## src/rtl/sha256_round_pipeline_stage_if.sv

```systemverilog
// Handshake and data bundle for one SHA-256 round stage: upstream state/window in,
// post-round state and forwarded window out.
interface sha256_round_pipeline_stage_if;
  logic         in_valid;
  logic         in_ready;
  logic [255:0] state_in;
  logic [255:0] window_in;
  logic         out_valid;
  logic         out_ready;
  logic [255:0] state_out;
  logic [255:0] window_out;
  logic [5:0]   round_out;

  modport slave (
    input  in_valid,
    input  state_in,
    input  window_in,
    input  out_ready,
    output in_ready,
    output out_valid,
    output state_out,
    output window_out,
    output round_out
  );

  modport master (
    output in_valid,
    output state_in,
    output window_in,
    output out_ready,
    input  in_ready,
    input  out_valid,
    input  state_out,
    input  window_out,
    input  round_out
  );
endinterface

```

## src/rtl/sha256_round_pipeline_stage.sv

```systemverilog
// One registered SHA-256 compression round behind a 2-entry skid buffer (main M, skid S).
// Outputs always come from M; in_ready is the registered inverse of the skid valid bit.
module sha256_round_pipeline_stage #(
  parameter logic [31:0] K_CONST   = 32'h428a2f98,
  parameter int unsigned ROUND_IDX = 0
) (
  input  logic                           CLK,
  input  logic                           RST,
  sha256_round_pipeline_stage_if.slave   bus
);

  localparam logic [5:0] ROUND_TAG = 6'(ROUND_IDX);

  // Encoding is {vM, vS}; 2'b01 is unreachable and folds back to EMPTY.
  typedef enum logic [1:0] {
    EMPTY = 2'b00,
    ONE   = 2'b10,
    FULL  = 2'b11
  } fill_e;

  function automatic logic [31:0] big_sigma0(input logic [31:0] x);
    return {x[1:0], x[31:2]} ^ {x[12:0], x[31:13]} ^ {x[21:0], x[31:22]};
  endfunction

  function automatic logic [31:0] big_sigma1(input logic [31:0] x);
    return {x[5:0], x[31:6]} ^ {x[10:0], x[31:11]} ^ {x[24:0], x[31:25]};
  endfunction

  function automatic logic [31:0] choose(input logic [31:0] e, input logic [31:0] f,
                                         input logic [31:0] g);
    return (e & f) ^ (~e & g);
  endfunction

  function automatic logic [31:0] majority(input logic [31:0] a, input logic [31:0] b,
                                           input logic [31:0] c);
    return (a & b) ^ (a & c) ^ (b & c);
  endfunction

  fill_e        fill_q, fill_d;
  logic [511:0] m_q, m_d;
  logic [511:0] s_q, s_d;

  logic         v_m, v_s;
  logic         acc, pop;
  logic [31:0]  wa, wb, wc, wd, we, wf, wg, wh, w_t;
  logic [31:0]  t1, t2;
  logic [255:0] round_state;
  logic [511:0] beat;

  assign {v_m, v_s} = fill_q;
  assign acc = bus.in_valid & ~v_s;
  assign pop = v_m & bus.out_ready;

  // Round datapath on the input side; only captured on accept.
  always_comb begin
    {wa, wb, wc, wd, we, wf, wg, wh} = bus.state_in;
    w_t         = bus.window_in[255:224];
    t1          = wh + big_sigma1(we) + choose(we, wf, wg) + K_CONST + w_t;
    t2          = big_sigma0(wa) + majority(wa, wb, wc);
    round_state = {t1 + t2, wa, wb, wc, wd + t1, we, wf, wg};
    beat        = {round_state, bus.window_in};
  end

  always_comb begin
    fill_d = fill_q;
    m_d    = m_q;
    s_d    = s_q;
    case (fill_q)
      EMPTY: begin
        if (acc) begin
          m_d    = beat;
          fill_d = ONE;
        end
      end
      ONE: begin
        if (acc && pop) begin
          m_d = beat;
        end else if (acc) begin
          s_d    = beat;
          fill_d = FULL;
        end else if (pop) begin
          fill_d = EMPTY;
        end
      end
      FULL: begin
        if (pop) begin
          m_d    = s_q;
          fill_d = ONE;
        end
      end
      default: fill_d = EMPTY;
    endcase
  end

  // Data registers are cleared too so the outputs read zero until the first load.
  always_ff @(posedge CLK or negedge RST) begin
    if (!RST) begin
      fill_q <= EMPTY;
      m_q    <= '0;
      s_q    <= '0;
    end else begin
      fill_q <= fill_d;
      m_q    <= m_d;
      s_q    <= s_d;
    end
  end

  assign bus.in_ready   = ~v_s;
  assign bus.out_valid  = v_m;
  assign bus.state_out  = m_q[511:256];
  assign bus.window_out = m_q[255:0];
  assign bus.round_out  = v_m ? ROUND_TAG : 6'd0;

endmodule

```

## src/flat_wrapper.sv

```systemverilog
// flat-port wrapper written by rule: the top's interface ports become plain ports
module sha256_round_pipeline_stage_flat 
#(
  parameter logic [31:0] K_CONST   = 32'h428a2f98,
  parameter int unsigned ROUND_IDX = 0
)
  (CLK, RST, bus_in_valid, bus_state_in, bus_window_in, bus_out_ready, bus_in_ready, bus_out_valid, bus_state_out, bus_window_out, bus_round_out);
  sha256_round_pipeline_stage_if bus_i ();
  input  logic CLK;
  input  logic RST;
  input wire logic [$bits(bus_i.in_valid)-1:0] bus_in_valid;
  input wire logic [$bits(bus_i.state_in)-1:0] bus_state_in;
  input wire logic [$bits(bus_i.window_in)-1:0] bus_window_in;
  input wire logic [$bits(bus_i.out_ready)-1:0] bus_out_ready;
  output wire logic [$bits(bus_i.in_ready)-1:0] bus_in_ready;
  output wire logic [$bits(bus_i.out_valid)-1:0] bus_out_valid;
  output wire logic [$bits(bus_i.state_out)-1:0] bus_state_out;
  output wire logic [$bits(bus_i.window_out)-1:0] bus_window_out;
  output wire logic [$bits(bus_i.round_out)-1:0] bus_round_out;
  assign bus_i.in_valid = bus_in_valid;
  assign bus_i.state_in = bus_state_in;
  assign bus_i.window_in = bus_window_in;
  assign bus_i.out_ready = bus_out_ready;
  assign bus_in_ready = bus_i.in_ready;
  assign bus_out_valid = bus_i.out_valid;
  assign bus_state_out = bus_i.state_out;
  assign bus_window_out = bus_i.window_out;
  assign bus_round_out = bus_i.round_out;
  sha256_round_pipeline_stage #(.K_CONST(K_CONST), .ROUND_IDX(ROUND_IDX)) u_core (.CLK(CLK), .RST(RST), .bus(bus_i));
endmodule
```

## config.mk

```make
export PLATFORM = ihp-sg13g2
export DESIGN_NAME = sha256_round_pipeline_stage_flat
export DESIGN_NICKNAME = d
export VERILOG_FILES = /design/src/rtl/sha256_round_pipeline_stage_if.sv /design/src/rtl/sha256_round_pipeline_stage.sv /design/src/flat_wrapper.sv
export SDC_FILE = /design/constraint.sdc
export NUM_CORES = 2
export LEC_CHECK = 0
export BUFFER_PORTS_ARGS = -buffer_cell sg13g2_buf_2
export CAP_MARGIN = 30
export CORE_ASPECT_RATIO = 1.1
export CORE_UTILIZATION = 43
export CTS_CLUSTER_SIZE = 4
export DETAILED_ROUTE_END_ITERATION = 8
export GPL_TIMING_DRIVEN = 1
export PLACE_DENSITY = 0.67
export RECOVER_POWER = 50
export SYNTH_ARGS = -nofsm -noshare
export SYNTH_HDL_FRONTEND = slang
export SYNTH_SLANG_ARGS = --single-unit
```

## constraint.sdc

```tcl
create_clock -name CLK -period 5.36 [get_ports CLK]
set_input_delay 1.072 -clock CLK [delete_from_list [all_inputs] [get_ports CLK]]
set_output_delay 1.072 -clock CLK [all_outputs]
set_load 0.03 [all_outputs]
```

## ihp-sg13g2_excerpts/config.mk

```make
# From ihp-sg13g2/config.mk (excerpt)
# The design's config.mk overrides what is set with ?=.
export DONT_USE_CELLS += \
sg13g2_lgcp_1 \
sg13g2_sighold \
sg13g2_slgcp_1 \
sg13g2_dfrbp_2
export MIN_ROUTING_LAYER    ?= Metal2
export MAX_ROUTING_LAYER    ?= Metal5
```

## ihp-sg13g2_excerpts/tech.lef

```lef
# From ihp-sg13g2/lef/sg13g2_tech.lef (excerpt)
LAYER Metal2
  TYPE ROUTING ;
  DIRECTION VERTICAL ;
  PITCH 0.48 ;
  WIDTH 0.20 ;
END Metal2
LAYER Metal3
  TYPE ROUTING ;
  DIRECTION HORIZONTAL ;
  PITCH 0.42 ;
  WIDTH 0.20 ;
END Metal3
LAYER Metal4
  TYPE ROUTING ;
  DIRECTION VERTICAL ;
  PITCH 0.48 ;
  WIDTH 0.20 ;
END Metal4
LAYER Metal5
  TYPE ROUTING ;
  DIRECTION HORIZONTAL ;
  PITCH 0.42 ;
  WIDTH 0.20 ;
END Metal5
# From ihp-sg13g2/lef/sg13g2_stdcell.lef (excerpt)
SITE CoreSite
  CLASS CORE ;
  SIZE 0.48 BY 3.78 ;
END CoreSite
```

## ihp-sg13g2_excerpts/setRC.tcl

```tcl
# From ihp-sg13g2/setRC.tcl (excerpt)
# Resistance in kohm and capacitance in pF, per um of wire. Final timing uses extracted values instead.
set_layer_rc -layer Metal2 -resistance 2.53519E-03 -capacitance 1.69121E-04
set_layer_rc -layer Metal3 -resistance 1.54329E-03 -capacitance 1.82832E-04
set_layer_rc -layer Metal4 -resistance 6.31424E-04 -capacitance 1.66454E-04
set_layer_rc -layer Metal5 -resistance 6.84051E-04 -capacitance 8.57431E-05
set_wire_rc -signal -resistance 2.07259E-03 -capacitance 1.73072E-04
set_wire_rc -clock -resistance 2.48603E-03 -capacitance 1.44812E-04
```

## ihp-sg13g2_excerpts/cells.lib

```liberty
/* Parts of the Liberty data used for synthesis and timing (excerpt, values as in the source). It
   holds, for a selection of cell families, the type with the most instances after synthesis. Some
   cells of the worst setup path after synthesis are included. Some of that path's arcs have their
   delay table, in full. Where several tables fit an arc's edges, the slowest sets its delay; tables
   that set no delay on this path are left out. Further tables are examples, with their first few
   index points only. Everything else is left out. */
/* ihp-sg13g2/lib/sg13g2_stdcell_typ_1p20V_25C.lib */
library (sg13g2_stdcell_typ_1p20V_25C) {
  delay_model : table_lookup;
  capacitive_load_unit (1,pf);
  leakage_power_unit : "1pW";
  time_unit : "1ns";
  voltage_unit : "1V";
  input_threshold_pct_fall : 50;
  input_threshold_pct_rise : 50;
  nom_temperature : 25;
  nom_voltage : 1.2;
  output_threshold_pct_fall : 50;
  output_threshold_pct_rise : 50;
  slew_lower_threshold_pct_fall : 20;
  slew_lower_threshold_pct_rise : 20;
  slew_upper_threshold_pct_fall : 80;
  slew_upper_threshold_pct_rise : 80;
  operating_conditions (sg13g2_stdcell_typ_1p20V_25C) {
    process : 1;
    temperature : 25;
    voltage : 1.2;
  }
  power_lut_template (POWER_7x7ds1) {
    variable_1 : input_transition_time;
    variable_2 : total_output_net_capacitance;
  }
  lu_table_template (TIMING_DELAY_7x7ds1) {
    variable_1 : input_net_transition;
    variable_2 : total_output_net_capacitance;
  }
  power_lut_template (passive_POWER_7x1ds1) {
    variable_1 : input_transition_time;
  }
  cell (sg13g2_a21oi_1) {
    area : 9.072;
    cell_leakage_power : 114.477;
    pin (Y) {
      direction : "output";
      function : "!((A1*A2)+B1)";
      max_capacitance : 0.3;
    }
    pin (A1) {
      direction : "input";
      capacitance : 0.00301392;
      rise_capacitance : 0.00298592;
      fall_capacitance : 0.00304192;
    }
    pin (A2) {
      direction : "input";
      capacitance : 0.00304949;
      rise_capacitance : 0.00309582;
      fall_capacitance : 0.00300316;
    }
    pin (B1) {
      direction : "input";
      capacitance : 0.00287829;
      rise_capacitance : 0.0029488;
      fall_capacitance : 0.00280779;
    }
  }
  cell (sg13g2_a22oi_1) {
    area : 10.8486;
    pin (Y) {
      direction : "output";
      function : "!((A1*A2)+(B1*B2))";
      max_capacitance : 0.3;
      timing () {
        related_pin : "B2";
        timing_sense : negative_unate;
        timing_type : combinational;
        when : "(A1 * !A2)";
        cell_fall (TIMING_DELAY_7x7ds1) {
          index_1 ("0.0186, 0.0966, 0.174, 0.3294, 0.6408, 1.263, 2.5074");
          index_2 ("0.001, 0.0234, 0.039, 0.0648, 0.108, 0.18, 0.3");
          values ( \
            "0.0346027, 0.128508, 0.192537, 0.297978, 0.474808, 0.768829, 1.25867", \
            "0.0598503, 0.170419, 0.23514, 0.340913, 0.517417, 0.811947, 1.30177", \
            "0.0741788, 0.206527, 0.275347, 0.382694, 0.559502, 0.853616, 1.34394", \
            "0.0935818, 0.263053, 0.343488, 0.461037, 0.642365, 0.936887, 1.42612", \
            "0.1207, 0.346919, 0.449692, 0.590871, 0.795374, 1.10384, 1.59528", \
            "0.156251, 0.466003, 0.601299, 0.786018, 1.0386, 1.39681, 1.92503", \
            "0.202641, 0.623543, 0.812434, 1.06019, 1.39482, 1.84742, 2.47895" \
          );
        }
      }
    }
    pin (A1) {
      direction : "input";
      capacitance : 0.00310361;
      rise_capacitance : 0.00308057;
      fall_capacitance : 0.00312665;
    }
    pin (A2) {
      direction : "input";
      capacitance : 0.00309569;
      rise_capacitance : 0.00314706;
      fall_capacitance : 0.00304433;
    }
    pin (B1) {
      direction : "input";
      capacitance : 0.00303787;
      rise_capacitance : 0.00317505;
      fall_capacitance : 0.0029007;
    }
    pin (B2) {
      direction : "input";
      capacitance : 0.00301539;
      rise_capacitance : 0.00307879;
      fall_capacitance : 0.002952;
    }
  }
  cell (sg13g2_and2_1) {
    area : 9.072;
    cell_leakage_power : 137.61;
    pin (X) {
      direction : "output";
      function : "(A*B)";
      max_capacitance : 0.3;
    }
    pin (A) {
      direction : "input";
      capacitance : 0.00254256;
      rise_capacitance : 0.00254437;
      fall_capacitance : 0.00254074;
    }
    pin (B) {
      direction : "input";
      capacitance : 0.00253612;
      rise_capacitance : 0.0025895;
      fall_capacitance : 0.00248274;
    }
  }
  cell (sg13g2_and4_1) {
    area : 14.5152;
    pin (X) {
      direction : "output";
      function : "(A*B*C*D)";
      max_capacitance : 0.3;
      timing () {
        related_pin : "C";
        timing_sense : positive_unate;
        timing_type : combinational;
        cell_fall (TIMING_DELAY_7x7ds1) {
          index_1 ("0.0186, 0.0966, 0.174, 0.3294, 0.6408, 1.263, 2.5074");
          index_2 ("0.001, 0.0234, 0.039, 0.0648, 0.108, 0.18, 0.3");
          values ( \
            "0.072987, 0.131599, 0.166804, 0.2243, 0.32015, 0.479314, 0.744203", \
            "0.111721, 0.171103, 0.206437, 0.264028, 0.359763, 0.518955, 0.783803", \
            "0.138432, 0.19938, 0.234746, 0.292333, 0.388277, 0.547593, 0.81249", \
            "0.177515, 0.241537, 0.277022, 0.334739, 0.430552, 0.589979, 0.854883", \
            "0.231594, 0.303285, 0.33866, 0.396424, 0.491983, 0.651301, 0.916153", \
            "0.2974, 0.38138, 0.419438, 0.476439, 0.572571, 0.730713, 0.995697", \
            "0.374288, 0.477286, 0.519, 0.579649, 0.674604, 0.833855, 1.09852" \
          );
        }
      }
    }
    pin (A) {
      direction : "input";
      capacitance : 0.00236977;
      rise_capacitance : 0.0023564;
      fall_capacitance : 0.00238314;
    }
    pin (B) {
      direction : "input";
      capacitance : 0.00249579;
      rise_capacitance : 0.00253026;
      fall_capacitance : 0.00246131;
    }
    pin (C) {
      direction : "input";
      capacitance : 0.00249119;
      rise_capacitance : 0.00253497;
      fall_capacitance : 0.00244741;
    }
    pin (D) {
      direction : "input";
      capacitance : 0.00249915;
      rise_capacitance : 0.00255237;
      fall_capacitance : 0.00244592;
    }
  }
  cell (sg13g2_dfrbpq_1) {
    area : 48.9888;
    cell_leakage_power : 510.516;
    pin (Q) {
      direction : "output";
      function : "IQ";
      max_capacitance : 0.3;
    }
    pin (CLK) {
      direction : "input";
      capacitance : 0.00276968;
      rise_capacitance : 0.00296935;
      fall_capacitance : 0.00253673;
      internal_power () {
        rise_power (passive_POWER_7x1ds1) {
          index_1 ("0.0186, 0.0966");
          values ( \
            "0.0110468, 0.0106605" \
          );
        }
      }
    }
    pin (D) {
      direction : "input";
      capacitance : 0.00141962;
      rise_capacitance : 0.00140953;
      fall_capacitance : 0.00142972;
    }
    pin (RESET_B) {
      direction : "input";
      capacitance : 0.00508666;
      rise_capacitance : 0.00509659;
      fall_capacitance : 0.00507838;
    }
    ff (IQ,IQN) {
      clear : "RESET_B'";
      clocked_on : "CLK";
      next_state : "D";
    }
  }
  cell (sg13g2_nand2_1) {
    area : 7.2576;
    cell_leakage_power : 81.2456;
    pin (Y) {
      direction : "output";
      function : "!(A*B)";
      max_capacitance : 0.3;
    }
    pin (A) {
      direction : "input";
      capacitance : 0.00288593;
      rise_capacitance : 0.00292764;
      fall_capacitance : 0.00284422;
    }
    pin (B) {
      direction : "input";
      capacitance : 0.00297812;
      rise_capacitance : 0.00309603;
      fall_capacitance : 0.0028602;
    }
  }
  cell (sg13g2_nand2_2) {
    area : 10.8864;
    pin (Y) {
      direction : "output";
      function : "!(A*B)";
      max_capacitance : 0.6;
      timing () {
        related_pin : "B";
        timing_sense : negative_unate;
        timing_type : combinational;
        cell_fall (TIMING_DELAY_7x7ds1) {
          index_1 ("0.0186, 0.0966, 0.174, 0.3294, 0.6408, 1.263, 2.5074");
          index_2 ("0.001, 0.0468, 0.078, 0.1296, 0.216, 0.36, 0.6");
          values ( \
            "0.0335398, 0.133185, 0.199677, 0.309473, 0.493418, 0.799786, 1.31017", \
            "0.0573555, 0.170153, 0.237361, 0.347459, 0.53152, 0.838136, 1.34871", \
            "0.0707263, 0.201703, 0.271956, 0.383336, 0.567648, 0.874229, 1.38559", \
            "0.0874377, 0.253501, 0.332187, 0.450887, 0.638709, 0.946017, 1.45676", \
            "0.109149, 0.33448, 0.431088, 0.567201, 0.771483, 1.08904, 1.60204", \
            "0.141235, 0.454795, 0.580609, 0.752435, 0.993675, 1.34648, 1.8855", \
            "0.190172, 0.620193, 0.797667, 1.02807, 1.33693, 1.76615, 2.37824" \
          );
        }
      }
    }
    pin (A) {
      direction : "input";
      capacitance : 0.00559162;
      rise_capacitance : 0.00568422;
      fall_capacitance : 0.00549903;
    }
    pin (B) {
      direction : "input";
      capacitance : 0.00571313;
      rise_capacitance : 0.00595231;
      fall_capacitance : 0.00547395;
    }
  }
  cell (sg13g2_o21ai_1) {
    area : 9.072;
    cell_leakage_power : 126.64;
    pin (Y) {
      direction : "output";
      function : "!((A1+A2)*B1)";
      max_capacitance : 0.3;
      internal_power () {
        related_pin : "B1";
        rise_power (POWER_7x7ds1) {
          index_1 ("0.0186, 0.0966");
          index_2 ("0.001, 0.0234");
          values ( \
            "0.00172614, 0.00224959", \
            "0.00156982, 0.00200902" \
          );
        }
      }
    }
    pin (A1) {
      direction : "input";
      capacitance : 0.00337155;
      rise_capacitance : 0.00346418;
      fall_capacitance : 0.00327892;
    }
    pin (A2) {
      direction : "input";
      capacitance : 0.0033406;
      rise_capacitance : 0.00352754;
      fall_capacitance : 0.00315366;
    }
    pin (B1) {
      direction : "input";
      capacitance : 0.00320963;
      rise_capacitance : 0.00329962;
      fall_capacitance : 0.00311964;
    }
  }
}
```

# Word level (Yosys, flattened, before mapping)
# Index checks and enable logic that the tools add are counted.
# W data, S select, Z words.
classes:
  n_reduce_logical: 6
  n_eq_ne: 7
  n_addsub: 7
  n_mux: 10
  bitwise_logic: 17
op_table:
  columns: ["cell", "n"]
  rows:
  - ["$mux W512", 3]
  - ["$pmux W512 S3", 1]
  - ["$xor A32 B32 Y32", 7]
  - ["$add A32 B32 Y32", 6]
  - ["$and A32 B32 Y32", 5]
  - ["$add A32 B31 Y32 const B", 1]
  - ["$not A32 Y32", 1]
  - ["$mux W2", 5]
  - ["$reduce_and A4 Y1", 2]
  - ["$ne A2 B1 Y1 const B", 3]
  - ["$pmux W2 S3", 1]
  - ["$eq A2 B2 Y1 const B", 2]
  - ["$ne A3 B1 Y1 const B", 1]
  - ["$reduce_and A3 Y1", 1]
  - ["$reduce_bool A3 Y1", 1]
  - ["$and A1 B1 Y1", 2]
  - ["$logic_not A2 Y1", 1]
  - ["$ne A2 B2 Y1 const B", 1]
  - ["$not A1 Y1", 2]
  - ["$logic_and A1 B1 Y1", 1]
totals:
  output_inout_bits: 520
  inputBits: 516
  register_bits: 1026

# Depth between registers and ports, before layout
depth:
  ltp_word: 9
  depth_mapped: 42
  ltp_nobuf: 27

# Worst setup path before layout
# No wires, ideal clock.
synth_timing:
  kind: "input-to-reg"
  start: "in bus_state_in[97]"
  end: "reg u_core.m_q[511]"
  arrival_time_ns: 5.388
  setup_slack_ns: -0.159
  setup_ns: 0.131
  required_ns: 5.229
  stages: 37
  cell_sequence: "buf_8 > mux2_1 > xnor2_1 > xnor2_1 > mux2_1 > buf_8 > a21o_1 > buf_4 > a221oi_1 > buf_2 > nand2b_1 > buf_2 > a21oi_1 > or4_1 > buf_2 > xor2_1 > a21oi_1 > o21ai_1 > and4_1 > a21o_1 > a221oi_1 > buf_2 > a221oi_1 > nand2_1 > a22oi_1 > buf_4 > nand2_2 > buf_8 > a221oi_1 > a221oi_1 > nor4_2 > buf_8 > a22oi_1 > and4_1 > nor4_2 > a21o_1 > nand4_1"
synth_via:
  elab_chain_len: 9
  elab_cells_between_ends: 14
  classes_between: "add/sub: 5; mux: 3; bitwise: 6"
synth_rtl:
  columns: ["element", "line", "text"]
  rows:
  - ["from (decl)", "flat_wrapper.sv:12", "input wire logic [$bits(bus_i.state_in)-1:0] bus_state_in;"]
  - ["$xor A32 B32 Y32 or $not A32 Y32 (tied branches)", "sha256_round_pipeline_stage.sv:26, sha256_round_pipeline_stage.sv:31", null]
  - ["$xor A32 B32 Y32 or $and A32 B32 Y32 (tied branches)", "sha256_round_pipeline_stage.sv:26, sha256_round_pipeline_stage.sv:31", null]
  - ["$add A32 B32 Y32 or $xor A32 B32 Y32 (tied branches)", "sha256_round_pipeline_stage.sv:58, sha256_round_pipeline_stage.sv:31", null]
  - ["$add A32 B32 Y32 (*)", "sha256_round_pipeline_stage.sv:58", "t1 = wh + big_sigma1(we) + choose(we, wf, wg) + K_CONST + w_t;"]
  - ["$add A32 B31 Y32 (*)", "sha256_round_pipeline_stage.sv:58", null]
  - ["$add A32 B32 Y32 (*)", "sha256_round_pipeline_stage.sv:58", null]
  - ["$add A32 B32 Y32 (*)", "sha256_round_pipeline_stage.sv:60", "round_state = {t1 + t2, wa, wb, wc, wd + t1, we, wf, wg};"]
  - ["$mux W512 (on tied branches)", "sha256_round_pipeline_stage.sv:76, sha256_round_pipeline_stage.sv:70", null]
  - ["$pmux W512 S3 (*)", "sha256_round_pipeline_stage.sv:68", "case (fill_q)"]
  - ["to (signal assigned)", "sha256_round_pipeline_stage.sv:103", "m_q <= m_d;"]
  - ["to (decl)", "sha256_round_pipeline_stage.sv:40", "logic [511:0] m_q, m_d;"]
# Mark *: on every way between the ends. The rest lies on a longest branch, timed or not. The select of a mux whose other input is x is not followed.
# A chain may end at the register's enable or synchronous reset.

# Worst setup path in the final report
layout_timing:
  start: "in bus_state_in[98]"
  end: "reg u_core.m_q[511]"
# Same word-level chain as after synthesis.

# Cells and area after synthesis, for the excerpt's cell types
synth_cells_by_type:
  columns: ["cell", "n", "area_um2"]
  rows:
  - ["dfrbpq_1", 1026, 50262.5]
  - ["nand2_1", 734, 5327.1]
  - ["o21ai_1", 717, 6504.6]
  - ["a21oi_1", 662, 6005.7]
  - ["and2_1", 524, 4753.7]
  - ["a22oi_1", 37, 401.4]
  - ["and4_1", 7, 101.6]
  - ["nand2_2", 2, 21.8]
  - ["other types (30)", 2340, 27963.5]
  - ["all cells", 6049, 101341.9]

# Cell delays on the worst setup path before layout
# No wires, ideal clock.
synth_path_start:
  kind: "input-to-reg"
  port_arrival_ns: 1.0720
synth_arcs:
  columns: ["cell", "pins", "edge_in_out", "in_slew_ns", "output_load_pF", "cell_delay_ns", "out_arrival_ns"]
  rows:
  - ["buf_8", "A->X", "rise->rise", 0.0000, 0.0269, 0.0569, 1.1289]
  - ["mux2_1", "S->X", "rise->fall", 0.0260, 0.0086, 0.1642, 1.2931]
  - ["xnor2_1", "A->Y", "fall->rise", 0.0505, 0.0123, 0.1331, 1.4262]
  - ["xnor2_1", "A->Y", "rise->rise", 0.1352, 0.0153, 0.1811, 1.6073]
  - ["mux2_1", "S->X", "rise->fall", 0.1612, 0.0084, 0.2116, 1.8189]
  - ["buf_8", "A->X", "fall->fall", 0.0514, 0.0304, 0.0891, 1.9080]
  - ["a21o_1", "B1->X", "fall->fall", 0.0280, 0.0036, 0.1014, 2.0093]
  - ["buf_4", "A->X", "fall->fall", 0.0302, 0.0118, 0.0755, 2.0848]
  - ["a221oi_1", "A2->Y", "fall->rise", 0.0246, 0.0027, 0.1358, 2.2206]
  - ["buf_2", "A->X", "rise->rise", 0.1051, 0.0141, 0.1166, 2.3372]
  - ["nand2b_1", "A_N->Y", "rise->rise", 0.0435, 0.0027, 0.0676, 2.4048]
  - ["buf_2", "A->X", "rise->rise", 0.0405, 0.0150, 0.0881, 2.4930]
  - ["[13 not listed]", null, null, null, null, null, null]
  - ["buf_4", "A->X", "rise->rise", 0.0775, 0.0209, 0.1188, 4.0722]
  - ["nand2_2", "B->Y", "rise->fall", 0.0402, 0.0084, 0.0569, 4.1290]
  - ["buf_8", "A->X", "fall->fall", 0.0664, 0.0211, 0.0930, 4.2220]
  - ["a221oi_1", "B2->Y", "fall->rise", 0.0251, 0.0087, 0.1787, 4.4007]
  - ["a221oi_1", "A2->Y", "rise->fall", 0.1779, 0.0081, 0.1490, 4.5498]
  - ["nor4_2", "C->Y", "fall->rise", 0.1099, 0.0087, 0.1648, 4.7146]
  - ["buf_8", "A->X", "rise->rise", 0.1412, 0.0241, 0.1172, 4.8318]
  - ["a22oi_1", "B2->Y", "rise->fall", 0.0312, 0.0084, 0.0706, 4.9024]
  - ["and4_1", "C->X", "fall->fall", 0.0773, 0.0056, 0.1144, 5.0168]
  - ["nor4_2", "C->Y", "fall->rise", 0.0320, 0.0119, 0.1613, 5.1781]
  - ["a21o_1", "A2->X", "rise->rise", 0.1629, 0.0029, 0.1448, 5.3229]
  - ["nand4_1", "A->Y", "rise->fall", 0.0306, 0.0014, 0.0646, 5.3875]
synth_capture:
  arrival_time_ns: 5.3875
  required_ns: 5.2288
  setup_slack_ns: -0.1587

==> results_dict.tcl <==
set metrics [dict create \
    start_kind "input port" \
    combPwrFrac 0.340 \
    io_pins 1036 \
    pwr-share-seq 0.348 \
    port_buffers 1029 \
    cts_buffer_depth 4 \
    clkSlewWorstSetupHoldPaths_ns 0.02 \
    max-vdd-ir-drop_mv 20.3 \
    end_kind "register" \
    first_pass_iters 5 \
    clock_skew_ns 0.0197 \
    cts_buffers 338 \
    core.rowCount 134 \
    worstPathArrival_ns 5.69 \
    required_ns 5.65 \
    grt_setup_unrepaired "true" \
    drt_iter0_drc 3553 \
    final_cell_mix "buf_1, dfrbpq_1, nand2_1" \
    crit_top_cell "buf_1" \
    ys.warnings.count 1 \
    antenna_found_initial 7 \
    status "finished, violations left" \
    final.min_clock_period_ns 5.40 \
    vias_per_cell 6.32 \
    worstSkewPairLatency_ns 0.44 \
    hold_path_startpoint "u_core.m_q[173]" \
    numClockSinks 1026 \
    holdPathEnd "u_core.m_q[173]" \
    initial_core_util 0.433 \
    clockRootBuffer "buf_16" \
    intPower_w 0.0280 \
    fmax_mhz 185 \
    syn-instance-count 6049 \
    yosysTopAreaCell "dfrbpq_1" \
    rrSetupSlack_ns 2.81 \
    syn_avg_cell_area_um2 16.8 \
    cts-htree-levels 6 \
    cap_violations 0 \
    worst_pin_slew_ns 0.563 \
    synth_top_area_frac 0.496 \
    switching_share 0.306 \
    synthToLayoutAreaGrowth_pct 28.4 \
    synth.top_cells.by_area "dfrbpq_1, mux2_1, o21ai_1" \
    taps 0 \
    die_h_um 544 \
    leakage_nw 7550 \
    slew_viol_final 0 \
    hold_viol_final 0 \
    final_common_cell "buf_1" \
    antenna_left 0 \
    placed_area_um2 115000 \
    grt_overflow 0 \
    grt_max_degree 17 \
    postLayoutCellArea_um2 130000 \
    ys_seq_elements 1026 \
    violations "max-fanout violations, negative setup slack" \
    ys.flop_type "dfrbpq_1" \
    pwr-share-clk 0.312 \
    post-route-period-util 1.01 \
    r2r-end "u_core.m_q[392]" \
    multi_input_area_um2 46200 \
    worstHoldPathType "register to register" \
    grt_pass1_wl_um 421000 \
    postCtsHoldBufs 0 \
    core_area_um2 234000 \
    slowest_stage "or4_1" \
    tritoncts "built" \
    p_per_area_nw_per_um2 311 \
    ys_seq_area_frac 0.496 \
    fanout_violations 2 \
    worst-path-max-fanout 5 \
    track_usage 0.137 \
    drc 0 \
    switchingPower_w 0.0124 \
    fp.dieW_um 498 \
    slew_headroom 0.775 \
    r2r_start "u_core.fill_q[1]" \
    drive_gt1_frac 0.123 \
    ys_types 38 \
    grt_pass1_vias 50628 \
    setup_violations 3 \
    wl_um 297000 \
    crit_type "input port to register" \
    r2r_cells 11 \
    die_area_um2 271000 \
    timing.final.ws_setup_ns -0.0449 \
    min_path_cells 2 \
    netlist_area_um2 101000 \
    dp_hpwl_um 243000 \
    fin_nets 8574 \
    wire_per_inst_um 36.8 \
    hold_ws_ns 0.277 \
    area.sequential_um2 50300 \
    slowest_delay_ns 0.29 \
    vias 50956 \
    fillerInstances 12510 \
    startpoint "bus_state_in[98]" \
    place_congestion 0.660 \
]
==> cells by family (layout without fill, tap and decap cells) <==
| logic type | Yosys count | in the layout | synth area share |
|---|---|---|---|
| AOI/OAI and AO/OA | 1527 | 1527 | 0.142 |
| DFF | 1026 | 1026 | 0.496 |
| muxes | 513 | 513 | 0.0920 |
| xor gates and xnor gates | 483 | 483 | 0.0692 |
| other | 1 | 10 | 0.0000716 |
| and+or+nand+nor | 1858 | 1858 | 0.152 |
| buffers and inverters | 641 | 2647 | 0.0491 |
==> Yosys cell counts, drive strengths merged, types with 14 or more instances <==
| cell | n |
|---|---|
| and2 | 524 |
| dfrbpq | 1026 |
| nor4 | 16 |
| a21oi | 667 |
| or3 | 14 |
| nor2b | 30 |
| nand3 | 56 |
| xor2 | 93 |
| xnor2 | 390 |
| nor3 | 46 |
| a221oi | 39 |
| nand2 | 736 |
| nand2b | 36 |
| nand4 | 19 |
| nor2 | 276 |
| mux2 | 512 |
| a21o | 67 |
| a22oi | 37 |
| buf | 590 |
| o21ai | 717 |
| inv | 51 |
| or2 | 71 |
==> routing by layer <==
layer	GRT usage	wire length (um)	up-vias
Metal5	0.00143	1170	-
Metal4	0.00571	11800	49
Metal3	0.244	147000	1538
Metal2	0.300	137000	24113
Metal1	-	-	25256
==> registers in the layout, indices dropped and copies added (netlist names) <==
name / cells
u_core.fill_q: 2
u_core.m_q: 512
u_core.s_q: 512
==> stage by stage <==
stage,setup slack [ns],util,power (W),cells,setup TNS (ns)
detailed placement,-0.565,0.491,0.0276,7683,-7.16
global route,-0.274,0.556,0.0422,8064,-1.73
CTS,0.0160,0.558,0.0403,8027,0
floorplan,-0.0398,-,0.0227,6054,-0.0591
global placement,-0.456,0.491,0.0273,7683,-4.74
finish,-0.0449,0.556,0.0404,8064,-0.0761
==> how the worst max path moves through the flow <==
stage | slack [ns] | cells after the start | end
after floorplan | -0.04 | 37 | u_core.m_q[511]
after global placement | -0.46 | 31 | u_core.m_q[508]
after detailed placement | -0.57 | 31 | u_core.m_q[510]
after CTS | 0.02 | 35 | u_core.m_q[510]
after global routing | -0.27 | 37 | u_core.m_q[511]
final | -0.04 | 36 | u_core.m_q[511]
==> area by class of cell <==
cell class                      instances  area share
Timing Repair Buffer                 2254       0.137
Clock buffer                          341       0.119
Sequential cell                      1026       0.386
Tie cell                                6    0.000335
Antenna cell                            4    0.000167
Multi-Input combinational cell       4381       0.355
Clock inverter                          1   0.0000558
Inverter                               51     0.00213
==> critical path, delay by kind of cell <==
kind | cells | cell delay (ns)
multiplexers | 1 | 0.22
AND/OR/NAND/NOR | 10 | 1.34
AO/OA/AOI/OAI | 13 | 1.70
XOR/XNOR | 2 | 0.29
buffers and inverters | 10 | 1.07
==> timing repair <==
item                                    4_1_cts  5_1_grt
pin swaps                                     1       59
setup buffers                                 2       33
gates resized for setup                       0       50
endpoints found under the setup margin        4       19
==> power groups by stage <==
stage | Clock (W) | Combinational (W) | Sequential (W)
3_3_place_gp | 0 | 0.0132 | 0.0140
6_report | 0.0126 | 0.0137 | 0.0141
4_1_cts | 0.0126 | 0.0136 | 0.0141
2_1_floorplan | 0 | 0.00804 | 0.0147
3_5_place_dp | 0 | 0.0135 | 0.0141
5_1_grt | 0.0130 | 0.0150 | 0.0142
Power figures use the tool's default switching activity.
